==> src/rtl/cache_controller.sv <==
// Two-line direct-mapped MSI cache controller on a snooping bus.
// The bus carries {estado, tag, valor} messages. Dirty lines that another
// cache read-misses are downgraded to S and flushed before new CPU work.
// Handshake: cpu_req is sampled only in IDLE. Each request ends with a single
// cpu_ready pulse. bus_req stays high from ARB through the last message cycle.
// A transaction advances past ARB only on an edge with bus_gnt=1.
module cache_controller #(
    parameter logic [1:0] Idle      = 2'b00,
    parameter logic [1:0] ReadMiss  = 2'b01,
    parameter logic [1:0] WriteMiss = 2'b10,
    parameter logic [1:0] WriteBack = 2'b11
) (
    input  logic       clock,
    input  logic       reset_n,
    input  logic       cpu_req,
    input  logic       cpu_we,
    input  logic [2:0] cpu_addr,
    input  logic [3:0] cpu_wdata,
    output logic       cpu_ready,
    output logic [3:0] cpu_rdata,
    output logic       bus_req,
    input  logic       bus_gnt,
    output logic [8:0] bus,
    input  logic [8:0] q,
    input  logic [8:0] snoop
);
    typedef enum logic [1:0] {LINE_I, LINE_S, LINE_M} line_st_e;
    typedef enum logic [2:0] {IDLE, ARB, WB, RM, WM, DONE} state_e;

    state_e     state_q, state_d;
    line_st_e   line_st_q [2];
    line_st_e   line_st_d [2];
    logic [2:0] line_tag_q [2];
    logic [2:0] line_tag_d [2];
    logic [3:0] line_data_q [2];
    logic [3:0] line_data_d [2];
    logic [1:0] flush_q, flush_d;
    logic       pend_q, pend_d;          // request accepted while a flush was due
    logic [2:0] addr_q, addr_d;
    logic       we_q, we_d;
    logic [3:0] wdata_q, wdata_d;
    logic       flush_op_q, flush_op_d;  // current bus transaction is a flush
    logic       flush_idx_q, flush_idx_d;
    logic       cpu_ready_q, cpu_ready_d;
    logic [3:0] cpu_rdata_q, cpu_rdata_d;

    logic       eff_req, eff_we, eff_idx, vic_idx;
    logic [2:0] eff_addr;
    logic [3:0] eff_wdata;
    logic       snp_idx;

    assign eff_req   = cpu_req | pend_q;
    assign eff_addr  = pend_q ? addr_q : cpu_addr;
    assign eff_we    = pend_q ? we_q : cpu_we;
    assign eff_wdata = pend_q ? wdata_q : cpu_wdata;
    assign eff_idx   = eff_addr[0];
    assign snp_idx   = snoop[4];
    assign vic_idx   = flush_op_q ? flush_idx_q : addr_q[0];

    // State, line array and request registers; reset aborts any transaction.
    always_ff @(posedge clock or negedge reset_n) begin
        if (!reset_n) begin
            state_q     <= IDLE;
            for (int i = 0; i < 2; i++) begin
                line_st_q[i]   <= LINE_I;
                line_tag_q[i]  <= 3'd0;
                line_data_q[i] <= 4'd0;
            end
            flush_q     <= 2'b00;
            pend_q      <= 1'b0;
            addr_q      <= 3'd0;
            we_q        <= 1'b0;
            wdata_q     <= 4'd0;
            flush_op_q  <= 1'b0;
            flush_idx_q <= 1'b0;
            cpu_ready_q <= 1'b0;
            cpu_rdata_q <= 4'd0;
        end else begin
            state_q     <= state_d;
            for (int i = 0; i < 2; i++) begin
                line_st_q[i]   <= line_st_d[i];
                line_tag_q[i]  <= line_tag_d[i];
                line_data_q[i] <= line_data_d[i];
            end
            flush_q     <= flush_d;
            pend_q      <= pend_d;
            addr_q      <= addr_d;
            we_q        <= we_d;
            wdata_q     <= wdata_d;
            flush_op_q  <= flush_op_d;
            flush_idx_q <= flush_idx_d;
            cpu_ready_q <= cpu_ready_d;
            cpu_rdata_q <= cpu_rdata_d;
        end
    end

    // Snoop updates first, then CPU/FSM actions on the snoop-adjusted lines.
    always_comb begin
        state_d     = state_q;
        line_st_d   = line_st_q;
        line_tag_d  = line_tag_q;
        line_data_d = line_data_q;
        flush_d     = flush_q;
        pend_d      = pend_q;
        addr_d      = addr_q;
        we_d        = we_q;
        wdata_d     = wdata_q;
        flush_op_d  = flush_op_q;
        flush_idx_d = flush_idx_q;
        cpu_ready_d = 1'b0;
        cpu_rdata_d = cpu_rdata_q;

        if (line_tag_q[snp_idx] == snoop[6:4]) begin
            if (snoop[8:7] == WriteMiss && line_st_q[snp_idx] != LINE_I) begin
                line_st_d[snp_idx] = LINE_I;
            end else if (snoop[8:7] == ReadMiss && line_st_q[snp_idx] == LINE_M) begin
                line_st_d[snp_idx] = LINE_S;
                flush_d[snp_idx]   = 1'b1;
            end
        end

        unique case (state_q)
            IDLE: begin
                if (flush_d != 2'b00) begin
                    state_d     = ARB;
                    flush_op_d  = 1'b1;
                    flush_idx_d = ~flush_d[0];
                    if (eff_req) begin
                        pend_d  = 1'b1;
                        addr_d  = eff_addr;
                        we_d    = eff_we;
                        wdata_d = eff_wdata;
                    end
                end else if (eff_req) begin
                    pend_d = 1'b0;
                    if (!eff_we && line_st_d[eff_idx] != LINE_I
                        && line_tag_q[eff_idx] == eff_addr) begin
                        cpu_ready_d = 1'b1;
                        cpu_rdata_d = line_data_q[eff_idx];
                    end else if (eff_we && line_st_d[eff_idx] == LINE_M
                                 && line_tag_q[eff_idx] == eff_addr) begin
                        line_data_d[eff_idx] = eff_wdata;
                        cpu_ready_d          = 1'b1;
                    end else begin
                        state_d    = ARB;
                        flush_op_d = 1'b0;
                        addr_d     = eff_addr;
                        we_d       = eff_we;
                        wdata_d    = eff_wdata;
                    end
                end
            end
            ARB: begin
                if (bus_gnt) begin
                    if (flush_op_q) begin
                        state_d = WB;
                    end else if ((line_st_d[addr_q[0]] == LINE_M || flush_d[addr_q[0]])
                                 && line_tag_q[addr_q[0]] != addr_q) begin
                        state_d = WB;
                    end else begin
                        state_d = we_q ? WM : RM;
                    end
                end
            end
            WB: begin
                flush_d[vic_idx] = 1'b0;
                if (flush_op_q) begin
                    state_d = IDLE;
                end else begin
                    line_st_d[vic_idx] = LINE_I;
                    state_d = we_q ? WM : RM;
                end
            end
            RM: begin
                line_st_d[addr_q[0]]   = LINE_S;
                line_tag_d[addr_q[0]]  = addr_q;
                line_data_d[addr_q[0]] = q[3:0];
                flush_d[addr_q[0]]     = 1'b0;
                cpu_rdata_d            = q[3:0];
                cpu_ready_d            = 1'b1;
                state_d                = DONE;
            end
            WM: begin
                line_st_d[addr_q[0]]   = LINE_M;
                line_tag_d[addr_q[0]]  = addr_q;
                line_data_d[addr_q[0]] = wdata_q;
                flush_d[addr_q[0]]     = 1'b0;
                cpu_ready_d            = 1'b1;
                state_d                = DONE;
            end
            DONE: state_d = IDLE;
            default: state_d = IDLE;
        endcase
    end

    // Bus message and arbitration request decoded from the current state.
    always_comb begin
        bus     = {Idle, 3'b000, 4'b0000};
        bus_req = 1'b0;
        unique case (state_q)
            ARB: bus_req = 1'b1;
            WB: begin
                bus     = {WriteBack, line_tag_q[vic_idx], line_data_q[vic_idx]};
                bus_req = 1'b1;
            end
            RM: begin
                bus     = {ReadMiss, addr_q, 4'b0000};
                bus_req = 1'b1;
            end
            WM: begin
                bus     = {WriteMiss, addr_q, wdata_q};
                bus_req = 1'b1;
            end
            default: ;
        endcase
    end

    assign cpu_ready = cpu_ready_q;
    assign cpu_rdata = cpu_rdata_q;
endmodule

==> config.mk <==
export PLATFORM = ihp-sg13g2
export DESIGN_NAME = cache_controller
export DESIGN_NICKNAME = d
export VERILOG_FILES = /design/src/rtl/cache_controller.sv
export SDC_FILE = /design/constraint.sdc
export NUM_CORES = 1
export LEC_CHECK = 0
export ABC_AREA = 1
export BUFFER_PORTS_ARGS = -buffer_cell sg13g2_buf_1
export CAP_MARGIN = 20
export CORE_MARGIN = 18
export CORE_UTILIZATION = 52
export CTS_CLUSTER_DIAMETER = 30
export CTS_CLUSTER_SIZE = 5
export DETAILED_ROUTE_END_ITERATION = 16
export GPL_TIMING_DRIVEN = 0
export PLACE_DENSITY = 0.85
export SETUP_SLACK_MARGIN = 0.3
export SLEW_MARGIN = 10
export SYNTH_ARGS = -nofsm -noshare
export SYNTH_HDL_FRONTEND = slang
export SYNTH_SLANG_ARGS = --single-unit
export TNS_END_PERCENT = 30
==> constraint.sdc <==
create_clock -name clock -period 1.45 [get_ports clock]
set_input_delay 0.145 -clock clock [delete_from_list [all_inputs] [get_ports clock]]
set_output_delay 0.145 -clock clock [all_outputs]
set_load 0.02 [all_outputs]
Yosys cells after proc, flatten, opt, wreduce, memory -nomap -nowiden
Index checks and enable logic that the tools add are counted.
- $add $sub $neg: 0
- $mul: 0
- div/mod/pow operators: 0
- $lt $le $gt $ge: 14
- eq/ne operators: 23
- shift-type cells: 0
- mux-type cells: 112
- bitwise gates (word level): 24
- reductions and logical operators: 32
- operator list (operator ; number):
    $mux W3 ; 28
    $mux W4 ; 21
    $mux W8 ; 4
    $mux W2 ; 15
    $pmux W9 S3 ; 1
    $bwmux W8 ; 3
    $mux W1 ; 24
    $pmux W8 S3 ; 1
    $ne A2 B2 Y1 const B ; 8
    $reduce_and A4 Y1 ; 4
    $logic_and A1 B1 Y1 ; 14
    $pmux W3 S4 ; 1
    $pmux W4 S3 ; 1
    $and A2 B2 Y2 ; 5
    $not A2 Y2 ; 5
    $reduce_bool A2 Y1 ; 5
    $ne A3 B3 Y1 const B ; 3
    $and A4 B4 Y4 ; 2
    $demux W4 S1 ; 2
    $eq A2 B2 Y1 const B ; 4
    $ge A2 B2 Y1 const B ; 4
    $lt A2 B1 Y1 const B ; 4
    $not A1 Y2 ; 4
    $not A4 Y4 ; 2
    26 further kinds ; 40
- register bits: 39
- bits in latches: 0
- bits in writable memories: 0
- bits in read-only memories: 0
- input bits: 30
- output and inout port bits: 15
- word-level logic and storage cells: 221
- memories kept: 0

Logic depth before layout (Yosys ltp)
Gate-level depths: netlist of run 1.
- depth after elaboration: 21
- depth in mapped cells: 19
- mapped depth without buffers: 17

Least setup slack after synthesis of run 1
Ideal clock, no wire load.
- path type: flip-flop to flip-flop
- start: reg addr_q[0]
- end: reg line_data_q[5] (netlist name)
- library setup time: 116 ps
- arrival: 1288 ps
- required time: 1334 ps
- setup slack: 46 ps
- stages on the path, launching flop included: 16
- path buffers: 2
- period minus slack after synthesis: 1404 ps
- cells stage by stage: dfrbpq_1 > nand2_1 > o21ai_1 > buf_4 > o21ai_1 > xnor2_1 > nor2b_1 > nand2_1 > nor2_2 > nand2_2 > nand2_1 > nand3_1 > buf_8 > inv_2 > nand2_2 > nand2_2
- word-level cells in the longest chain between the ends: 12
- elaborated cells between the ends (all ways): 37
- classes of those cells: 4 x order compare; 4 x eq/ne; 19 x mux; 2 x bitwise; 8 x reduce/logical
- RTL lines (what ; RTL line ; source):
    start: declaration ; 39 ; logic [2:0] addr_q, addr_d;
    start signal: assignment ; 87 ; addr_q <= addr_d;
    $mux W3 ; 53 ; assign eff_addr = pend_q ? addr_q : cpu_addr;
    $not A1 Y2 (implied by the code) ; -- ;
    $ge A2 B2 Y1 (implied by the code) or $lt A2 B1 Y1 (tied branches) ; 142 ; line_data_d[eff_idx] = eff_wdata;
    $logic_and A1 B1 Y1 (implied by the code) ; 142 ;
    $mux W4 (implied by the code) ; 142 ;
    $demux W4 S1 ; 142 ;
    $bwmux W8 ; 142 ;
    $mux W8 ; 140 ; end else if (eff_we && line_st_d[eff_idx] == LINE_M
    $mux W8 ; 136 ; if (!eff_we && line_st_d[eff_idx] != LINE_I
    $mux W8 ; 134 ; end else if (eff_req) begin
    $mux W8 ; 124 ; if (flush_d != 2'b00) begin
    $pmux W8 S3 ; 122 ; unique case (state_q)
    end signal: indexed assignment ; 83 ; line_data_q[i] <= line_data_d[i];
    end: declaration ; 35 ; logic [3:0] line_data_q [2];
Several ways; a longest one is shown, not always the timed one. The select of a mux whose other input is x is not followed.
A chain may end at the register's enable or synchronous reset.

Worst setup path in the final report of run 1
- start: reg pend_q
- end: reg wdata_q[3]
- word-level cells in the longest chain between the ends: 10
- elaborated cells between the ends (all ways): 27
- classes of those cells: 4 x eq/ne; 14 x mux; 2 x bitwise; 7 x reduce/logical
- RTL lines (what ; RTL line ; source):
    start: declaration ; 38 ; logic pend_q, pend_d;
    start signal: assignment ; 86 ; pend_q <= pend_d;
    $mux W3 ; 53 ;
    $not A1 Y2 (implied by the code) ; -- ;
    $mux W2 (implied by the code) (3 in a row) ; 136, 140 ;
    $eq A2 B2 Y1 or $reduce_bool A2 Y1 (tied branches) ; 140, 136 ;
    $logic_and A1 B1 Y1 (on tied branches) ; 140, 136 ;
    $logic_and A1 B1 Y1 (on tied branches) ; 141, 137 ;
    $ne A2 B2 Y1 (no line) ; -- ;
    $reduce_and A4 Y1 (no line) ; -- ;
    end signal: assignment ; 89 ; wdata_q <= wdata_d;
    end: declaration ; 41 ; logic [3:0] wdata_q, wdata_d;
Several ways; a longest one is shown, not always the timed one. The select of a mux whose other input is x is not followed.

==> impl_results.md, run 1 <==
* Number of distinct library cells after synthesis at 29
* Routed Antenna Nets at 0
* Setup Crit Path Kind: flop to flop
* Crit path max fanout at 8
* HP Class: input port to flop
* Reg2reg start: pend_q$_DFFE_PN0P_
* Metal2 WL at 6155 um
* CTS tree: done
* Hold_buf cts at 0
* Clk buf depth at 2
* Design Power at 6.042 mW
* Worst-Skew Late Latency at 230 ps
* Number of standard cells in the final layout excluding fillers at 493
* Slew Limit Fails at 0
* Core area at 9117 um^2
* DRT iter0 DRCs at 203
* 1st-pass router iterations at 4
* Ys Warns at 1
* Reg2Reg Depth at 16
* Worst vdd ir at 12.29 mV
* Tapcell count at 0
* Io pins at between 40 and 50
* Cell area after layout at 6218 um^2
* Clock Sinks at 39
* Nets at approximately 520
* Clock slew at reported path FFs at about 40 ps
* Pin count of the biggest net entering global routing at 9
* Hold path start: bus_gnt
* Std cell rows at 25
* Initial antenna violation count at 0
* Power Density at 971.7 nW/um^2
* Total Wirelength at 12010 um
* Routed wl Metal3 at 4544 um
* Cell area after placement at 5289 um^2
* Initial Utilization at 0.5351
* DPL Wire Length at 8189 um
* Share of layout cells above drive strength 1 at 0.2698
* Num CTS Buffers at 9
* Top cell by count, worst path: nand2_2
* Headroom to the max-slew limit at 0.8834
* Hold path depth at 4
* RSZ-0062 raised after global routing: yes
* Crit path capture type: flop
* Root Buffer: buf_4
* Reg-to-reg slack, setup at -250 ps
* Seq/Total Area, Yosys at 0.3916
* Chip Height at about 130 um
* Vias in the first global route at roughly 2800
* Reg-to-reg endpoint: wdata_q[3]$_DFFE_PN0P_
* Mapped Cells at 382
* Metal4 WL at 1292 um
* First-pass GRT wire length at approximately 18000 um
* Mapped cell area at between 4000 and 5000 um^2
* Worst-Margin Slew at 292.4 ps
* Vias at between 3000 and 4000
* Ys flop type: dfrbpq_1
* Fmax at 0.5880 GHz
* Remaining Overflow, GRT at 0
* CP max stage delay at 200 ps
* Pre-CTS WS at -581.9 ps
* Fin. Hold Viols at 0
* Synth Net Count at 412
* Die area at approximately 18000 um^2
* Crit path time final at 1701 ps
* N_diodes at 0
* Wire per inst at roughly 24 um
* Max cap viols at 0
* Worst EP required at 1560 ps
* Final design utilization at 0.6820
* Placed insts at ~430
* Slowest stage cell, crit path: dfrbpq_2
* Finish-stage setup viols at 26
* Die width at approximately 130 um
* H-tree depth at 3
* Lkg Pwr at 226.2 nW
* Placer Congestion at approximately 0.49
* Number of synthesized register bits at 39
* Residual DRC at 0
* Synthesis-to-finish area growth at 27.45%
* Cell Chain, Critical Path: nand2_2 > o21ai_1 > buf_4 > buf_16 > o21ai_1 > nand2b_1 > nand3_1 > nor2b_2 > nor2b_2 > nand2_2 > nand2_2 > nand2_2 > buf_8 > nand2_2 > nand2_2 > nand2_2
* Pins over their fanout limit at 0
* Critical Path Source Type: flop
* Avg Vias per Cell at around 6.2
* Final WS setup at -250.6 ps
* Failing checks: setup timing
* Status: finished with violations
* Average cell area after synthesis at 12.77 um^2
* Worst clock skew at around 9 ps
* Period utilization at 1.173
* Total global routing track utilization at 0.09358
* Port bufs at 34
* Arrival @ worst endpoint at between 1500 and 2000 ps
* Worst Hold Path EP: state_q[0]$_DFFE_PN0P_
## per-layer routing
layer | track usage | vias to the layer above | part of all wire
Metal1 | - | 1502 | -
Metal2 | 0.2651 | 1363 | 0.51
Metal3 | 0.1229 | 205 | 0.38
Metal4 | 0.005914 | 4 | 0.11
Metal5 | 0 | - | 0.0019
## power breakdown
group          internal [mW]  switching, mW  total [mW]
clock                  0.276          0.266       0.542
combinational           1.34           1.85        3.19
sequential              2.08          0.229        2.31
## placed cells by master, fill, tap and decap left out
cell	count
o21ai_1	50
nor3_1	11
nor2_1	19
a21oi_2	7
dfrbpq_2	8
buf_1	74
nand3_1	24
a21o_1	1
inv_2	5
nand2_1	60
xnor2_1	4
nor2b_1	3
and2_1	4
nand2b_1	7
nand2_2	44
nor2_2	11
buf_4	15
nand4_1	2
a22oi_1	4
buf_8	9
dfrbpq_1	31
inv_1	41
nand2b_2	4
nor3_2	1
a221oi_1	5
mux2_1	2
buf_16	3
inv_4	2
inv_8	2
a21oi_1	18
nor2b_2	5
buf_2	17
## cells in the mapped netlist (2+ instances only)
| cell | number | area, um^2 |
|---|---|---|
| nor2_1 | 26 | 188.7 |
| a22oi_1 | 4 | 43.39 |
| nor2b_1 | 6 | 54.43 |
| a21oi_1 | 23 | 208.7 |
| nand4_1 | 2 | 21.77 |
| and2_1 | 4 | 36.29 |
| nand2b_1 | 7 | 63.50 |
| o21ai_1 | 50 | 453.6 |
| nor3_1 | 12 | 108.9 |
| a221oi_1 | 5 | 72.58 |
| nor2b_2 | 2 | 25.40 |
| buf_8 | 2 | 47.17 |
| nand3_1 | 24 | 217.7 |
| mux2_1 | 2 | 36.29 |
| nand2b_2 | 4 | 58.06 |
| dfrbpq_1 | 39 | 1911 |
| xnor2_1 | 4 | 58.06 |
| nor2_2 | 4 | 43.55 |
| a21oi_2 | 2 | 29.03 |
| nand2_1 | 87 | 631.4 |
| buf_1 | 3 | 21.77 |
| inv_1 | 47 | 255.8 |
| nand2_2 | 17 | 185.1 |
## how the worst max path moves through the flow
stage / from / end / slack (ps) / cells after the start
2_1_floorplan: snoop[4] / line_data_q[5]$_DFFE_PN0P_ / 80 / 15
3_3_place_gp: cpu_addr[0] / wdata_q[3]$_DFFE_PN0P_ / -190 / 14
3_5_place_dp: snoop[4] / addr_q[1]$_DFFE_PN0P_ / -580 / 18
4_1_cts: line_tag_q[3]$_DFFE_PN0P_ / addr_q[2]$_DFFE_PN0P_ / -130 / 16
5_1_grt: pend_q$_DFFE_PN0P_ / wdata_q[3]$_DFFE_PN0P_ / -420 / 16
6_report: pend_q$_DFFE_PN0P_ / wdata_q[3]$_DFFE_PN0P_ / -250 / 16
## what timing repair did
action | in CTS | in global routing
hold endpoints to repair | 0 | 0
gates resized for setup | 76 | 22
setup buffers | 35 | 8
setup endpoints to repair | 47 | 46
pin swaps | 15 | 16
## registers in the layout (all words and copies together), names as in the netlist
name	cells
cpu_rdata	4
pend_q	1
cpu_ready	1
line_data_q	8
line_st_q	4
flush_op_q	1
line_tag_q	6
wdata_q	4
addr_q	3
we_q	1
flush_q	2
state_q	3
flush_idx_q	1
## cell type report
type	count	area, um^2
inverter	49	312.1
fill	444	2899
buffer	8	161.5
sequential	39	1925
multi-input combinational	286	2718
clock inverter	1	5.443
clock buffer	15	174.2
timing repair buffer	95	921.7
## cells by family after synthesis
family,after synthesis,synth area share
AO/OA/AOI/OAI,85,0.1681
XOR/XNOR,4,0.01190
buffers and inverters,57,0.08591
flip-flops,39,0.3916
multiplexers,2,0.007438
AND/OR/NAND/NOR,195,0.3351
## worst max-delay path, delay by kind of cell (launching register included)
kind                   cells  cell delay [ps]
AOI/OAI and AO/OA          2              220
buffers and inverters      3              260
DFF                        1              200
and+or+nand+nor           11              900
## stage by stage
stage	TNS (ps)	hold WS, ps
detailed placement	-12950	286.0
floorplan	0	242.0
CTS	-1957	107.2
finish	-5106	121.8
global route	-9566	115.2
global placement	-3817	275.9
Power figures use the tool's default switching activity.
==> run 2, diff against run 1 <==
--- a/config.mk
+++ b/config.mk
@@ -5,16 +5,16 @@
 export SDC_FILE = /design/constraint.sdc
 export NUM_CORES = 1
 export LEC_CHECK = 0
-export ABC_AREA = 1
+export ABC_AREA = 0
 export BUFFER_PORTS_ARGS = -buffer_cell sg13g2_buf_1
 export CAP_MARGIN = 20
 export CORE_MARGIN = 18
-export CORE_UTILIZATION = 52
+export CORE_UTILIZATION = 53
 export CTS_CLUSTER_DIAMETER = 30
 export CTS_CLUSTER_SIZE = 5
 export DETAILED_ROUTE_END_ITERATION = 16
 export GPL_TIMING_DRIVEN = 0
-export PLACE_DENSITY = 0.85
+export PLACE_DENSITY = 0.86
 export SETUP_SLACK_MARGIN = 0.3
 export SLEW_MARGIN = 10
 export SYNTH_ARGS = -nofsm -noshare
==> impl_results.md, run 2 <==
* Nets at 522 (+0.77%)
* Io pins at 45 (unchanged)
* Hold Slack at 106.9 ps (-14.90 ps)
* HP Class: input port to flop
* Crit path max fanout at 2 (-6)
* Vias at 3592 (+17%)
* Design Power at 6.900 mW (+14%)
* Regs by FF count: line_data_q (8), line_tag_q (6)
* Headroom to the max-slew limit at 0.8282 (-0.05516)
* Die area at 17700 um^2 (+0.27%)
* Most frequent cells in the layout: 106 x buf_1, 50 x o21ai_1, 32 x nand2_1
* Most numerous cell in the Yosys netlist: o21ai_1
* Core area at 9117 um^2 (unchanged)
* Most common cell after layout, fill and taps aside: buf_1
* Avg Vias per Cell at 7.316 (+17%)
* Seq/Total Area, Yosys at 0.3828 (-0.008794)
* Failing checks: setup timing
* Die width at 133.0 um (+0.14%)
* Worst EP required at 1550 ps (about the same)
* Number of distinct library cells after synthesis at 31 (+6.9%)
* Max cap viols at 0 (unchanged)
* Placed insts at 398 (-8.3%)
* Std cell rows at 25 (unchanged)
* Pins over their fanout limit at 0 (unchanged)
* DRT iter0 DRCs at 551 (+170%)
* Synth Net Count at 376 (-8.7%)
* Mapped cell area at 4991 um^2 (+2.3%)
* Crit path capture type: flop
* Root Buffer: buf_4
* Clk buf depth at 2 (unchanged)
* Pin count of the biggest net entering global routing at 9 (unchanged)
* N_diodes at 0 (unchanged)
* Reg with most FFs: line_data_q
* Share of the synthesized area in the top cell type at 0.3828 (-0.008794)
* Worst clock skew at 14.99 ps (+5.943 ps)
* Power Density at 1062 nW/um^2 (+9.3%)
* Worst vdd ir at 7.655 mV (-38%)
* Chip Height at 133.0 um (+0.14%)
* Top cells by count, synth: 50 x o21ai_1, 39 x dfrbpq_1, 35 x nand2_1, 31 x inv_1, 27 x mux2_1
* Setup Crit Path Kind: flop to flop
* Ys flop type: dfrbpq_1
* DPL Wire Length at 8393 um (+2.5%)
* Tapcell count at 0 (unchanged)
* Wire per inst at 30.69 um (+26%)
* Fin. Hold Viols at 0 (unchanged)
* Num CTS Buffers at 9 (unchanged)
* Ys Warns at 1 (unchanged)
* Remaining Overflow, GRT at 0 (unchanged)
* Vias in the first global route at 3194 (+13%)
* Crit path time final at 1869 ps (+168.3 ps)
* Critical Path Source Type: flop
* H-tree depth at 3 (unchanged)
* Port bufs at 35 (+2.9%)
* Fmax at 0.5351 GHz (-9.0%)
* Total Wirelength at 15070 um (+25%)
* Status: finished with violations
* First-pass GRT wire length at 21140 um (+15%)
* RSZ-0062 raised after global routing: yes
* Number of synthesized register bits at 39 (unchanged)
* Lkg Pwr at 218.9 nW (-3.2%)
* Worst-Skew Late Latency at 240 ps (about the same)
* Cell taking the most area after synthesis: dfrbpq_1
* Residual DRC at 0 (unchanged)
* Reg-to-reg slack, setup at -420 ps (-170 ps)
* Arrival @ worst endpoint at 1970 ps (+160 ps)
* Share of layout cells above drive strength 1 at 0.1670 (-0.1028)
* Max reg flops at 8 (unchanged)
* Period utilization at 1.289 (+0.1161)
* Initial antenna violation count at 0 (unchanged)
* Clock slew at reported path FFs at 50 ps (about the same)
* Synthesis-to-finish area growth at 30.17%
* Initial Utilization at 0.5475 (+0.01234)
* Clock Sinks at 39 (unchanged)
* Final WS setup at -418.9 ps (-168.3 ps)
* Routed Antenna Nets at 0 (unchanged)
* Placer Congestion at 0.4878 (-0.85%)
* Slew Limit Fails at 0 (unchanged)
* Number of standard cells in the final layout excluding fillers at 491 (-0.41%)
* Finish-stage setup viols at 34 (+31%)
* Final design utilization at 0.7126 (+0.03065)
* 1st-pass router iterations at 5 (+1)
* CTS tree: done
* Setup TNS at -8355 ps (-3249 ps)
* Mapped Cells at 346 (-9.4%)
* Worst-Margin Slew at 430.7 ps (+138.3 ps)
* Total global routing track utilization at 0.1071 (+0.01353)
* Largest cells by area after synthesis: dfrbpq_1 38%, mux2_1 9.8%, o21ai_1 9.1%
* Average cell area after synthesis at 14.43 um^2 (+13%)
* Hold_buf cts at 0 (unchanged)
run 2: changes by cell type after synthesis, moves of 6 or more:
cell     delta
a21o_1      +6
a21oi_1    -10
a22oi_1    +11
inv_1      -16
mux2_1     +25
nand2_1    -52
nand2_2    -17
nand3_1    -15
nand4_1     +6
nor3_1      -6
run 2: cells by family after synthesis:
group / Yosys count / share of synthesized area
DFF: 39 / 0.3828
buffers and inverters: 44 / 0.06071
xor gates and xnor gates: 14 / 0.04072
muxes: 28 / 0.1022
AOI/OAI and AO/OA: 95 / 0.1940
and+or+nand+nor: 126 / 0.2196
run 2: report_power, final:
part	internal (mW)	total [mW]	switching (mW)
Sequential	2.13	2.42	0.286
Combinational	1.85	3.99	2.14
Clock	0.230	0.493	0.263
run 2: routing by layer:
metal   share of wire  routed length, um  global-route usage  vias to the layer above
Metal4           0.21               3191             0.02366                       22
Metal1              -                  -                   -                     1542
Metal5         0.0041                 62                   0                        -
Metal3           0.37               5545              0.1404                      451
Metal2           0.42               6267              0.2868                     1577
run 2: final timing paths:
check	end	cells past startpoint	from
max	line_st_q[0]$_DFF_PN0_	18	line_tag_q[1]$_DFFE_PN0P_
min	state_q[1]$_DFFE_PN0P_	3	bus_gnt
max reg2reg	line_st_q[0]$_DFF_PN0_	18	line_tag_q[1]$_DFFE_PN0P_
min reg2reg	line_tag_q[0]$_DFFE_PN0P_	1	line_tag_q[0]$_DFFE_PN0P_
max in group asynchronous	line_tag_q[3]$_DFFE_PN0P_	3	reset_n
min in group asynchronous	line_data_q[5]$_DFFE_PN0P_	3	reset_n
run 2: cell type report:
cell class	count	area, um^2
clock inverters	1	5.443
flip-flops and latches	39	1925
inverters	31	181.4
repair buffers	135	1236
fillers	386	2620
clock buffers	9	130.6
multi-input cells	263	2861
plain buffers	13	157.9
run 2: what timing repair did:
action                     in CTS  in global routing
resized for setup              45                 34
pin swaps                      26                 27
setup endpoints to repair      46                 49
setup buffers                  69                 14
run 2: critical path: stages (launching register included):
cell	delay [ps]
dfrbpq_2	200
xnor2_1	110
buf_1	100
and2_1	80
a221oi_1	190
buf_1	120
buf_1	80
buf_1	80
buf_1	70
buf_1	70
buf_1	70
buf_1	70
buf_1	70
buf_1	80
buf_1	70
buf_1	70
buf_2	70
nand2b_1	70
o21ai_1	60
run 2: through the flow:
step,area [um^2],setup WS (ps)
4_1_cts,6229,-193.1
3_5_place_dp,5385,-424.8
5_1_grt,6497,-525.8
3_3_place_gp,5262,-300.6
2_1_floorplan,5008,-38.59
6_report,6497,-418.9
==> run 3, diff against run 2 <==
--- a/config.mk
+++ b/config.mk
@@ -15,6 +15,7 @@
 export DETAILED_ROUTE_END_ITERATION = 16
 export GPL_TIMING_DRIVEN = 0
 export PLACE_DENSITY = 0.86
+export REMOVE_ABC_BUFFERS = 1
 export SETUP_SLACK_MARGIN = 0.3
 export SLEW_MARGIN = 10
 export SYNTH_ARGS = -nofsm -noshare
==> impl_results.md, run 3 (synthesis results as in run 2) <==
* Status: finished with violations
* Failing checks: setup timing
* Flop pwr share at 0.369 (+0.019)
* Worst-Skew Late Latency at 230 ps (about the same)
* Crit path capture type: flop
* Routed Antenna Nets at 0 (unchanged)
* Fillers at 392 (+1.6%)
* Worst EP required at 1520 ps (-30 ps)
* N_diodes at 0 (unchanged)
* Max cap viols at 0 (unchanged)
* Tapcell count at 0 (unchanged)
* 1st-pass router iterations at 5 (unchanged)
* Final WS setup at -380.1 ps (+38.77 ps)
* HP Class: input port to flop
* Design Power at 6.603 mW (-4.3%)
* First-pass GRT wire length at 20180 um (-4.5%)
* Reg with most FFs: line_data_q
* Finish-stage setup viols at 34 (unchanged)
* Std cell rows at 25 (unchanged)
* Worst vdd ir at 10.40 mV (+36%)
* Regs by FF count: line_data_q (8), line_tag_q (6)
* Clock Sinks at 39 (unchanged)
* Vias at 3482 (-3.1%)
* Most common cell after layout, fill and taps aside: buf_1
* RSZ-0062 raised after global routing: yes
* Remaining Overflow, GRT at 0 (unchanged)
* Most frequent cells in the layout: 86 x buf_1, 50 x o21ai_1, 34 x buf_2
* Pins over their fanout limit at 0 (unchanged)
* Power Density at 1062 nW/um^2 (about the same)
* Die width at 133.0 um (unchanged)
* Lkg Pwr at 231.1 nW (+5.5%)
* Max reg flops at 8 (unchanged)
* Critical Path Source Type: flop
* Crit path max fanout at 7 (+5)
* Avg Vias per Cell at 7.393 (+1.1%)
* Hold path depth at 2 (-1)
* Crit path time final at 1830 ps (-38.77 ps)
* DPL Wire Length at 8309 um (-0.99%)
* Synthesis-to-finish area growth at 24.61%
* Clk buf depth at 2 (unchanged)
* Core area at 9117 um^2 (unchanged)
* Slew Limit Fails at 0 (unchanged)
* Io pins at 45 (unchanged)
* H-tree depth at 3 (unchanged)
* Total Wirelength at 14390 um (-4.5%)
* Reg2Reg Depth at 13 (-5)
* Initial Utilization at 0.5475 (unchanged)
* Port bufs at 35 (unchanged)
* Pre-CTS WS at -964.9 ps (-540.1 ps)
* CP startpoint: pend_q$_DFFE_PN0P_
* Chip Height at 133.0 um (unchanged)
* Worst clock skew at 6.030 ps (-8.959 ps)
* Placed insts at 390 (-2.0%)
* Combinational power share at 0.558 (-0.020)
* Setup TNS at -8223 ps (+131.7 ps)
* Root Buffer: buf_4
* Num CTS Buffers at 9 (unchanged)
* Setup Crit Path Kind: flop to flop
* Residual DRC at 0 (unchanged)
* Nets at 502 (-3.8%)
* Total global routing track utilization at 0.1025 (-0.004624)
* Reg-to-reg endpoint: cpu_rdata[2]$_DFFE_PN0P_
* Arrival @ worst endpoint at 1900 ps (-70 ps)
* Clock network power share at 0.074 (+0.003)
* Headroom to the max-slew limit at 0.8674 (+0.03913)
* Fmax at 0.5464 GHz (+2.1%)
* Number of standard cells in the final layout excluding fillers at 471 (-4.1%)
* Switch Pwr at 2.603 mW (-3.3%)
* Reg2reg start: pend_q$_DFFE_PN0P_
* Sw Ratio at 0.3943 (+0.004065)
* Period utilization at 1.262 (-0.02674)
* Worst-Margin Slew at 332.6 ps (-98.12 ps)
* Vias in the first global route at 3060 (-4.2%)
* Initial antenna violation count at 0 (unchanged)
* CTS tree: done
* Hold Slack at 118.7 ps (+11.75 ps)
* Placer Congestion at 0.4622 (-5.2%)
* Share of layout cells above drive strength 1 at 0.1699 (+0.002845)
* End of the critical path: cpu_rdata[2]$_DFFE_PN0P_
* Cell internal pwr at 3.999 mW (-4.9%)
* Wire per inst at 30.55 um (-0.43%)
* Reg-to-reg slack, setup at -380 ps (+40 ps)
* Clock slew at reported path FFs at 40 ps (about the same)
* Die area at 17700 um^2 (unchanged)
* Pin count of the biggest net entering global routing at 9 (unchanged)
* DRT iter0 DRCs at 512 (-7.1%)
* Fin. Hold Viols at 0 (unchanged)
* Hold_buf cts at 0 (unchanged)
run 3: cell type report:
type,count,area [um^2],area share
Inverter,31,168.7,0.02713
Clock buffer,9,130.6,0.02100
Clock inverter,1,5.443,0.0008751
Timing Repair Buffer,128,1134,0.1823
Sequential cell,39,1927,0.3098
Multi-Input combinational cell,263,2854,0.4589
run 3: critical path: stages, from the launching register on:
cell      delay [ps]
dfrbpq_2         200
buf_8             70
mux2_1           170
buf_8             90
buf_16            70
mux2_1           130
and3_1           120
a221oi_1          70
buf_2            110
buf_1             70
a221oi_1         140
buf_2            130
a21oi_2           90
a221oi_1         200
run 3: stage by stage:
step | utilization | area, um^2
after floorplan | - | 4857
after global placement | 0.5606 | 5111
after detailed placement | 0.5781 | 5271
after CTS | 0.6603 | 6020
after global routing | 0.6822 | 6220
final | 0.6822 | 6220
run 3: what timing repair did:
item,CTS,global route
setup buffers,52,19
setup endpoints to repair,48,49
gates cloned,0,0
pin swaps,40,21
gates resized for setup,52,23
run 3: worst min-delay path by stage:
stage	to	start	slack [ps]
CTS	state_q[1]$_DFFE_PN0P_	bus_gnt	110
finish	wdata_q[2]$_DFFE_PN0P_	cpu_wdata[2]	120
floorplan	addr_q[0]$_DFFE_PN0P_	reset_n	240
global placement	flush_idx_q$_DFFE_PN0P_	flush_idx_q$_DFFE_PN0P_	280
global route	wdata_q[2]$_DFFE_PN0P_	cpu_wdata[2]	100
detailed placement	cpu_rdata[1]$_DFFE_PN0P_	cpu_rdata[1]$_DFFE_PN0P_	290
run 3: power by group through the flow:
stage,combinational (mW),sequential [mW],clock [mW]
6_report,3.68,2.43,0.487
4_1_cts,3.08,2.44,0.481
3_3_place_gp,2.28,2.48,0
5_1_grt,3.92,2.46,0.534
3_5_place_dp,2.53,2.43,0
2_1_floorplan,1.79,2.43,0
run 3: layer usage:
metal | global-route usage | share of wire | vias to the layer above | wire length [um]
Metal1 | - | - | 1493 | -
Metal2 | 0.2755 | 0.45 | 1609 | 6455
Metal3 | 0.1354 | 0.37 | 362 | 5380
Metal4 | 0.02016 | 0.17 | 18 | 2487
Metal5 | 0 | 0.0047 | - | 68
